<file path="config.mk">
export PLATFORM = ihp-sg13g2
export DESIGN_NAME = mem_stage
export DESIGN_NICKNAME = d
export VERILOG_FILES = /design/src/rtl/mem_pkg.sv /design/src/rtl/mem_addr_gen.sv /design/src/rtl/mem_stage.sv
export SDC_FILE = /design/constraint.sdc
export NUM_CORES = 1
export LEC_CHECK = 0
export ABC_AREA = 1
export BUFFER_PORTS_ARGS = -buffer_cell sg13g2_buf_2
export CAP_MARGIN = 20
export CORE_MARGIN = 35
export CORE_UTILIZATION = 50
export DETAILED_ROUTE_END_ITERATION = 10
export GPL_TIMING_DRIVEN = 1
export PLACE_DENSITY = 0.79
export SLEW_MARGIN = 20
export SYNTH_ARGS = -nofsm -noshare
export SYNTH_HDL_FRONTEND = slang
export SYNTH_HIERARCHICAL = 1
export SYNTH_SLANG_ARGS = --single-unit
</file>
<file path="constraint.sdc">
create_clock -name clk -period 5.3 [get_ports clk]
set_input_delay 0.265 -clock clk [delete_from_list [all_inputs] [get_ports clk]]
set_output_delay 0.265 -clock clk [all_outputs]
set_load 0.005 [all_outputs]
</file>
<file path="src/rtl/mem_pkg.sv">
// Shared definitions for the memory-access stage: opcodes, FSM states, response record.
package mem_pkg;

  localparam logic [5:0] OP_LW = 6'b001101;
  localparam logic [5:0] OP_SW = 6'b001110;

  typedef enum logic [1:0] {
    IDLE   = 2'd0,
    ACCESS = 2'd1,
    RESP   = 2'd2
  } state_t;

  typedef struct packed {
    logic [31:0] data;
    logic [4:0]  rd;
    logic        we;
    logic        err;
  } resp_t;

endpackage

</file>
<file path="src/rtl/mem_addr_gen.sv">
// Effective word address (base + sign-extended offset, 32-bit wrap) and range check.
module mem_addr_gen #(
  parameter int unsigned SIZE          = 32,
  parameter int unsigned ADDRESS_WIDTH = 5
) (
  input  logic [31:0]            base,
  input  logic [15:0]            offset,
  output logic [ADDRESS_WIDTH:0] addr,
  output logic                   in_range
);

  logic [31:0] eff;

  // A negative result wraps to a large unsigned value and fails the range test.
  always_comb begin
    eff      = base + {{16{offset[15]}}, offset};
    in_range = (eff < 32'(SIZE));
    addr     = eff[ADDRESS_WIDTH:0];
  end

endmodule

</file>
<file path="src/rtl/mem_stage.sv">
// Memory-access stage: one request at a time, single-cycle memory access, registered response.
module mem_stage
  import mem_pkg::*;
#(
  parameter int unsigned SIZE          = 32,
  parameter int unsigned ADDRESS_WIDTH = 5
) (
  input  logic                   clk,
  input  logic                   rst,
  input  logic                   req_valid,
  output logic                   req_ready,
  input  logic [5:0]             req_opcode,
  input  logic [31:0]            req_base,
  input  logic [15:0]            req_offset,
  input  logic [31:0]            req_wdata,
  input  logic [4:0]             req_rd,
  output logic [5:0]             mem_opcode,
  output logic [ADDRESS_WIDTH:0] mem_addr,
  output logic [31:0]            mem_datain,
  input  logic [31:0]            mem_dataout,
  output logic                   resp_valid,
  input  logic                   resp_ready,
  output logic [31:0]            resp_data,
  output logic [4:0]             resp_rd,
  output logic                   resp_we,
  output logic                   resp_err
);

  state_t                 state;
  logic [5:0]             op_q;
  logic [31:0]            wdata_q;
  logic [4:0]             rd_q;
  logic [ADDRESS_WIDTH:0] addr_q;
  logic                   in_range_q;
  resp_t                  resp_q;

  logic [ADDRESS_WIDTH:0] gen_addr;
  logic                   gen_in_range;
  logic                   is_ld;
  logic                   is_st;

  mem_addr_gen #(
    .SIZE          (SIZE),
    .ADDRESS_WIDTH (ADDRESS_WIDTH)
  ) u_addr_gen (
    .base     (req_base),
    .offset   (req_offset),
    .addr     (gen_addr),
    .in_range (gen_in_range)
  );

  assign is_ld = (op_q == OP_LW);
  assign is_st = (op_q == OP_SW);

  always_ff @(posedge clk) begin
    if (rst) begin
      state      <= IDLE;
      op_q       <= '0;
      wdata_q    <= '0;
      rd_q       <= '0;
      addr_q     <= '0;
      in_range_q <= 1'b0;
      resp_q     <= '0;
    end else begin
      case (state)
        IDLE: begin
          if (req_valid) begin
            op_q       <= req_opcode;
            wdata_q    <= req_wdata;
            rd_q       <= req_rd;
            addr_q     <= gen_addr;
            in_range_q <= gen_in_range;
            state      <= ACCESS;
          end
        end
        ACCESS: begin
          resp_q.data <= (is_ld && in_range_q) ? mem_dataout : '0;
          resp_q.rd   <= rd_q;
          resp_q.we   <= is_ld && in_range_q;
          resp_q.err  <= (is_ld || is_st) && !in_range_q;
          state       <= RESP;
        end
        RESP: begin
          if (resp_ready) state <= IDLE;
        end
        default: state <= IDLE;
      endcase
    end
  end

  // Opcode is gated by rst so a reset landing in ACCESS can never commit a store.
  always_comb begin
    req_ready  = (state == IDLE);
    resp_valid = (state == RESP);
    mem_opcode = '0;
    mem_addr   = '0;
    mem_datain = '0;
    if (state == ACCESS) begin
      mem_addr   = addr_q;
      mem_datain = wdata_q;
      if (!rst && in_range_q && (is_ld || is_st)) mem_opcode = op_q;
    end
    resp_data = resp_valid ? resp_q.data : '0;
    resp_rd   = resp_valid ? resp_q.rd   : '0;
    resp_we   = resp_valid && resp_q.we;
    resp_err  = resp_valid && resp_q.err;
  end

endmodule

</file>
Word-level counts from Yosys, hierarchy flattened
Cells that the tools add are included.
Storage, ports and cells
  register bits after elaboration: 91
  bits of input ports: 127
  logic and storage cells: 40
  output and inout port bits: 85
Operators by class
  $add $sub $neg: 1
  mux-type cells: 10
  magnitude comparators: 1
  equality and inequality tests: 6
  reduce and logical (&&, ||, !) cells: 12
Operators with widths (number)
  2-to-1 mux 32 bit: 3
  adder 32 bit: 1
  less-than comparator 32 x 6 -> 1 bit (second input constant): 1
  2-to-1 mux 6 bit: 3
  == test 6 x 4 -> 1 bit (second input constant): 2
  logical AND 1 bit: 6
  one-hot mux 2 bit (3 select lines): 1
  2-to-1 mux 5 bit: 1
  2-to-1 mux 2 bit: 2
  AND reduction 2 bit: 2
  == test 2 x 1 -> 1 bit (second input constant): 1
  == test 2 bit (second input constant): 1
  zero test 1 bit: 2
  zero test 2 bit: 1
  != test 2 x 1 -> 1 bit (second input constant): 1
  != test 2 bit (second input constant): 1
  logical OR 1 bit: 1

Longest topological paths before layout
Gate-level depths: netlist (run 1).
  depth after elaboration: 5
  depth in mapped cells: 32
  depth with buffers taken out: 32

Hierarchy
The synthesis (run 1) kept the hierarchy.
Modules (own cells, without submodules)
  mem_stage: instances 1, cells an instance 496, area each 7800.1 um^2, seq. area each 4458.0 um^2
  mem_addr_gen: instances 1, cells an instance 273, area each 2540.2 um^2, seq. area each 0.0 um^2

Worst setup path after synthesis (run 1)
No wires, ideal clock.
  path kind: input to register
  from: input req_base[0]
  to: register in_range_q
  path slack: 3.106 ns
  library setup time: 0.124 ns
  required time: 5.176 ns
  cell stages on the path: 31
  buffers on the path: 0
  arrival: 2.069 ns
  path through: nand2_2 o21ai_1 nand2_1 nand2_2 nand3_1 nand2_2 nand2_2 nand2_2 nand3_1 nand2_2 xor2_1 nand2_1 nor2b_2 nand2_2 nor2_2 nand2_2 nor2_2 nand2_2 nor2_2 nand2_2 nor2_2 nand2_2 nor2_2 nand2_2 nor2_2 nand3_1 a21oi_1 nand3_1 nor2_1 o21ai_1 a21oi_1
Between the ends
  longest elaborated chain between the ends: 2
Ends and longest elaborated chain
  start, declared: RTL line mem_stage.sv:13  | input logic [31:0] req_base,
  adder 32 bit: RTL line mem_addr_gen.sv:16  | eff = base + {{16{offset[15]}}, offset};
  less-than comparator 32 x 6 -> 1 bit: RTL line mem_addr_gen.sv:17  | in_range = (eff < 32'(SIZE));
  named net gen_in_range: RTL line mem_stage.sv:38  | logic gen_in_range;
  end signal, assigned: RTL line mem_stage.sv:72  | in_range_q <= gen_in_range;
  end, declared: RTL line mem_stage.sv:34  | logic in_range_q;
The timed path passes the listed nets, and every way through them passes these cells.
A chain may end at the register's enable or synchronous reset.

Worst setup path in the final report (run 1)
Same ends and word-level chain as after synthesis.

==> qor.txt, run 1 <==
Crit path DAT: 2370 ps
Max Cap Viol: 0
Clk Tree Root Cell: buf_8
CP Data Required Time: 5470 ps
Rel. slew slack: 90.82%
Status: finished, violations left
Most used cell along the critical path: nand2_2
Leak: 472.4 nW
DP HPWL: 22380 um
Cell row count: 37
WL final: 25900 um
Core area: 20070 um2
Die extent in x: 213.8 um
Die area: 45710 um2
Crit Path Class: in -> reg
Reg2reg end: op_q[5]
CP Capture Point: in_range_q
# resized after CTS: 0
Synth Area per Inst: 13.45 um2
R2R Path Start: state[0]
Die Y: 213.8 um
Setup ws final: 3104 ps
Storage cell area: 4458 um2
Worst skew pair latency: 300 ps
Vias per cell: 5.017
Yosys top cell by area: dfrbpq_1
CTS max path bufs: 2
Placed cell count: 1083
Drt drc: 0
Final Max Slew Viols: 0
I/O Pins: 212
RSZ-0062 raised after global routing: no
Failing checks: fanout limit
Critical path endpoint category: register
TritonCTS Buffers: 17
Final setup viols: 0
F_max: 0.4554 GHz
Worst-path clk slew: 30 ps
Max rail drop VDD: 2.928 mV
Setup TNS: 0 ps
Worst-path fanout max: 3
WHS Path Cells: 2
Mapped Area: 10340 um2
IO Port Bufs: 209
Max-fanout violation count: 1
Yosys warning total: 4
Share of cells above drive strength 1: 24.71%
Seq cells post-synth: 91
GR Util All Layers: 7.359%
Hold Slack: 121.6 ps
Final cell count without fillers: 1105
Clk sinks: 91
Power Total: 0.001854 W
Crit-path slowest cell: o21ai_1
Critical Path Source Type: input port
Final nets: 1229
Grt total ovfl: 0
CTS H-tree lvls: 4
Fin crit period: 2196 ps
Seq/Total Area, Yosys: 43.11%
Min-delay worst type: in -> reg
TritonCTS clock tree: built
Initial core utilization: 51.51%
Fin. Hold Viols: 0
Power Dens Cells: 135.2 nW/um2
# Taps: 0
Synth cell types: 28
Post-CTS setup buffer count: 0
Initial antenna violation count: 0
Worst slew pin tran: 230.2 ps
Post-route ant nets: 0
Via count: 5544
# fillers: 1059
1st-pass router iterations: 4
Routability cong.: 0.5766
Worst path max stage delay: 150 ps
Clock skew: 6.578 ps
Multi-input gate area: 5013 um2
Top post-synthesis cells by area: dfrbpq_1 (43%), nand2_1 (6.8%), nand3_1 (6.8%)
Worst Reg2Reg Path Length in Cells: 8
Placement Setup Slack: 2813 ps
Post-Synthesis Cells: 769
Average wire per standard cell: 23.44 um
Vias in the first global route: 5709
Largest net degree at the start of global routing: 17
Area growth syn-to-layout: 32.60%
Antenna Cells: 0
Initial drt markers: 210
Top-area cell type share of the netlist area: 43.11%
Worst reg2reg setup slack: 3940 ps
Setup crit start: req_base[0]
First-pass GRT wire length: 37760 um
# hold bufs at CTS: 0
Final period util: 41.43%
## routing by layer
layer   wire (um)  share of wire, %  vias to the layer above  GRT usage, %
Metal1          -                 -                     3088             -
Metal4        614               2.4                        2        0.1813
Metal2      12970                50                     2371         16.76
Metal5         16             0.062                        -             0
Metal3      12300                47                       83         12.87
## kinds of logic (layout without fill, tap and decap cells)
| logic type | count (synthesis) | in the layout | synth area share, % |
|---|---|---|---|
| AO/OA/AOI/OAI | 139 | 139 | 12.23 |
| XOR/XNOR | 46 | 46 | 6.457 |
| buffers and inverters | 130 | 375 | 8.265 |
| flip-flops | 91 | 91 | 43.11 |
| other | 2 | 93 | 0.1404 |
| AND/OR/NAND/NOR | 361 | 361 | 29.79 |
## registers in the layout (all words and copies together), names as in the netlist
signal / cells
in_range_q: 1
rd_q: 5
wdata_q: 32
resp_q: 39
addr_q: 6
op_q: 6
state: 2
## critical path: cells and delay by family
kind	cells	cell delay, ps
and+or+nand+nor	24	1550
xor gates and xnor gates	1	120
AOI/OAI and AO/OA	4	360
buffers and inverters	1	70
## Yosys cell counts
| cell | instances |
|---|---|
| a21o_1 | 1 |
| a21oi_1 | 67 |
| and2_1 | 3 |
| and3_1 | 3 |
| buf_1 | 34 |
| buf_2 | 8 |
| buf_8 | 3 |
| dfrbpq_1 | 91 |
| inv_1 | 84 |
| inv_2 | 1 |
| nand2_1 | 97 |
| nand2_2 | 36 |
| nand2b_1 | 6 |
| nand2b_2 | 1 |
| nand3_1 | 77 |
| nand4_1 | 1 |
| nor2_1 | 72 |
| nor2_2 | 6 |
| nor2b_1 | 45 |
| nor2b_2 | 1 |
| nor3_1 | 4 |
| nor3_2 | 2 |
| o21ai_1 | 71 |
| or2_1 | 7 |
| tiehi | 1 |
| tielo | 1 |
| xnor2_1 | 28 |
| xor2_1 | 18 |
## final cells by class
class | instances | area share, %
clock buffers | 17 | 5.465
clock inverters | 5 | 0.1985
inverters | 85 | 3.388
multi-input cells | 546 | 36.56
flip-flops and latches | 91 | 32.51
tie cells | 93 | 4.923
repair buffers | 268 | 16.95
## how the worst min path moves through the flow
stage / startpoint / end
after global placement: op_q[2] / op_q[2]
final: rst / state[1]
after global routing: rst / state[1]
after detailed placement: wdata_q[18] / wdata_q[18]
after CTS: rst / state[1]
after floorplan: op_q[2] / op_q[2]
## power by group
group	internal [W]	switching (W)
combinational	0.0000885	0.000126
sequential	0.000974	0.00000649
clock	0.000454	0.000205
## stage by stage
stage,instance area [um2],util (%)
after floorplan,11000,-
after global placement,12930,64.44
after detailed placement,12930,64.44
after CTS,13710,68.31
after global routing,13710,68.31
final,13710,68.31
## cell usage in the layout, fill, tap and decap left out
| cell | instances |
|---|---|
| dfrbpq_1 | 91 |
| nand4_1 | 1 |
| buf_1 | 59 |
| and3_1 | 3 |
| nand3_1 | 77 |
| inv_1 | 89 |
| xnor2_1 | 28 |
| inv_2 | 1 |
| buf_16 | 16 |
| a21oi_1 | 67 |
| tiehi | 91 |
| a21o_1 | 1 |
| nand2b_2 | 1 |
| or2_1 | 7 |
| nor3_1 | 4 |
| o21ai_1 | 71 |
| nor2b_2 | 1 |
| and2_1 | 3 |
| nand2_1 | 97 |
| tielo | 2 |
| nor3_2 | 2 |
| nor2_1 | 72 |
| buf_2 | 209 |
| buf_8 | 1 |
| xor2_1 | 18 |
| nand2b_1 | 6 |
| nand2_2 | 36 |
| nor2b_1 | 45 |
| nor2_2 | 6 |
Note: power is estimated with default switching activity, not from simulation.
==> run 2: changes to the inputs <==
--- a/config.mk
+++ b/config.mk
@@ -9,7 +9,7 @@
 export BUFFER_PORTS_ARGS = -buffer_cell sg13g2_buf_2
 export CAP_MARGIN = 20
 export CORE_MARGIN = 35
-export CORE_UTILIZATION = 50
+export CORE_UTILIZATION = 48
 export DETAILED_ROUTE_END_ITERATION = 10
 export GPL_TIMING_DRIVEN = 1
 export PLACE_DENSITY = 0.79
==> constraint.sdc (replaced) <==
create_clock -name clk -period 1.8 [get_ports clk]
set_input_delay 0.09 -clock clk [delete_from_list [all_inputs] [get_ports clk]]
set_output_delay 0.09 -clock clk [all_outputs]
set_load 0.005 [all_outputs]
==> qor.txt, run 2 (synthesized netlist as in run 1, its figures left out) <==
TritonCTS Buffers: 17 (unchanged)
Clk sinks: 91 (unchanged)
Worst path max stage delay: 120 ps (-30 ps)
F_max: 0.5168 GHz
Rel. slew slack: 89.17% (-1.7 points)
Commonest non-fill, non-tap cell in the layout: buf_2
Power Total: 0.005591 W (+200%)
Commonest cells after routing, fill and taps aside: buf_2 (210), nand2_1 (96), dfrbpq_1 (91), tiehi (91), buf_1 (90)
DP HPWL: 22740 um (+1.6%)
I/O Pins: 212 (unchanged)
Drt drc: 0 (unchanged)
Initial antenna violation count: 0 (unchanged)
Final nets: 1324 (+7.7%)
Most used cell along the critical path: nand2_2
Crit-path slowest cell: o21ai_1
Share of cells above drive strength 1: 23.33% (-1.4 points)
Clock skew: 4.626 ps (-1.952 ps)
Max FFs per register: 39 (unchanged)
First-pass GRT wire length: 42810 um (+13%)
Placed cell count: 1116 (+3.0%)
Largest net degree at the start of global routing: 17 (unchanged)
Vias in the first global route: 6175 (+8.2%)
Via count: 6071 (+9.5%)
Final setup viols: 1 (+1)
Area growth syn-to-layout: 45.15%
Worst skew pair latency: 290 ps (about the same)
Grt total ovfl: 0 (unchanged)
1st-pass router iterations: 5 (+1)
Cell count along the critical path: 33 (+10%)
Crit path DAT: 2100 ps (-270 ps)
Die extent in x: 216.8 um (+1.4%)
Crit Path Class: in -> reg
Initial core utilization: 49.17% (-2.3 points)
Min-delay worst type: in -> reg
Largest Register: resp_q
Max Cap Viol: 0 (unchanged)
Final cell count without fillers: 1200 (+8.6%)
Max-fanout violation count: 1 (unchanged)
Worst Reg2Reg Path Length in Cells: 7 (-1)
Routability cong.: 0.5854 (+1.5%)
Critical path endpoint category: register
Crit path buffers/inverters: 2 (+1)
Fin. Hold Viols: 0 (unchanged)
# Taps: 0 (unchanged)
Largest registers: resp_q x39, wdata_q x32
Status: finished, violations left
CTS max path bufs: 2 (unchanged)
Clk Tree Root Cell: buf_8
# fillers: 1026 (-3.1%)
Worst-path clk slew: 30 ps (about the same)
Top delay family on crit path: simple AND/OR/NAND/NOR gates
Worst slew pin tran: 271.6 ps (+41.42 ps)
Power Dens Cells: 372.5 nW/um2 (+180%)
Final period util: 107.5%
Setup ws final: -135.2 ps (-3239 ps)
Cell row count: 38 (+2.7%)
Final Max Slew Viols: 0 (unchanged)
Fin crit period: 1935 ps
Setup TNS: -135.2 ps (-135.2 ps)
TritonCTS clock tree: built
RSZ-0062 raised after global routing: yes
Initial drt markers: 343 (+63%)
Vias per cell: 5.059 (+0.84%)
IO Port Bufs: 209 (unchanged)
Hold Slack: 5.775 ps (-115.8 ps)
Die area: 46990 um2 (+2.8%)
Max rail drop VDD: 4.504 mV (+54%)
WL final: 29030 um (+12%)
Average wire per standard cell: 24.19 um (+3.2%)
Worst-path fanout max: 3 (unchanged)
Die Y: 216.8 um (+1.4%)
CP Data Required Time: 1970 ps (-3500 ps)
Failing checks: fanout limit, setup timing
Antenna Cells: 0 (unchanged)
CTS H-tree lvls: 4 (unchanged)
Core area: 21030 um2 (+4.8%)
Leak: 482.0 nW (+2.0%)
GR Util All Layers: 7.961% (+0.60 points)
Post-route ant nets: 0 (unchanged)
WHS Path Cells: 3 (+1)
Critical Path Source Type: input port
## run 2: path summary, 6_finish.rpt
path / start / end / slack (ps)
setup reg to reg: op_q[1] / resp_q[36] / 590
hold / removal: req_wdata[31] / wdata_q[31] / 6
hold reg to reg: op_q[2] / op_q[2] / 280
setup / recovery: req_base[0] / in_range_q / -140
## run 2: worst min-delay path: stages
cell     delay [ps]
buf_2            60
o21ai_1          80
a21oi_1          30
## run 2: final cells by class
cell class,count,area (um2),area share [%]
multi-input combinational,546,5033,33.53
clock inverter,5,27.22,0.1813
tie,93,675.0,4.497
inverter,85,464.5,3.095
timing repair buffer,363,3602,24.00
clock buffer,17,749.3,4.993
sequential,91,4458,29.70
## run 2: metal layers
layer | global-route usage [%] | vias up | wire length [um]
Metal2 | 19.60 | 2643 | 15140
Metal5 | 0 | - | 6
Metal1 | - | 3281 | -
Metal4 | 0.01812 | 2 | 853
Metal3 | 12.89 | 145 | 13020
## run 2: what timing repair did
action | CTS | global route
pin swaps | 0 | 2
setup buffers | 0 | 1
setup endpoints to repair | 1 | 1
gates cloned | 0 | 0
resized for setup | 6 | 0
hold buffers | 60 | 1
endpoints found under the hold margin | 61 | 1
## run 2: report_power, final
group	internal [W]	switching, W
combinational	0.000350	0.000405
sequential	0.00287	0.0000205
clock	0.00134	0.000611
total	0.00455	0.00104
## run 2: through the flow
| step | setup WS (ps) | util [%] | instance area, um2 |
|---|---|---|---|
| 2_1_floorplan | -200.5 | - | 11000 |
| 3_3_place_gp | -367.0 | 62.67 | 13180 |
| 3_5_place_dp | -421.5 | 62.67 | 13180 |
| 4_1_cts | -90.88 | 71.26 | 14990 |
| 5_1_grt | -448.4 | 71.37 | 15010 |
| 6_report | -135.2 | 71.37 | 15010 |
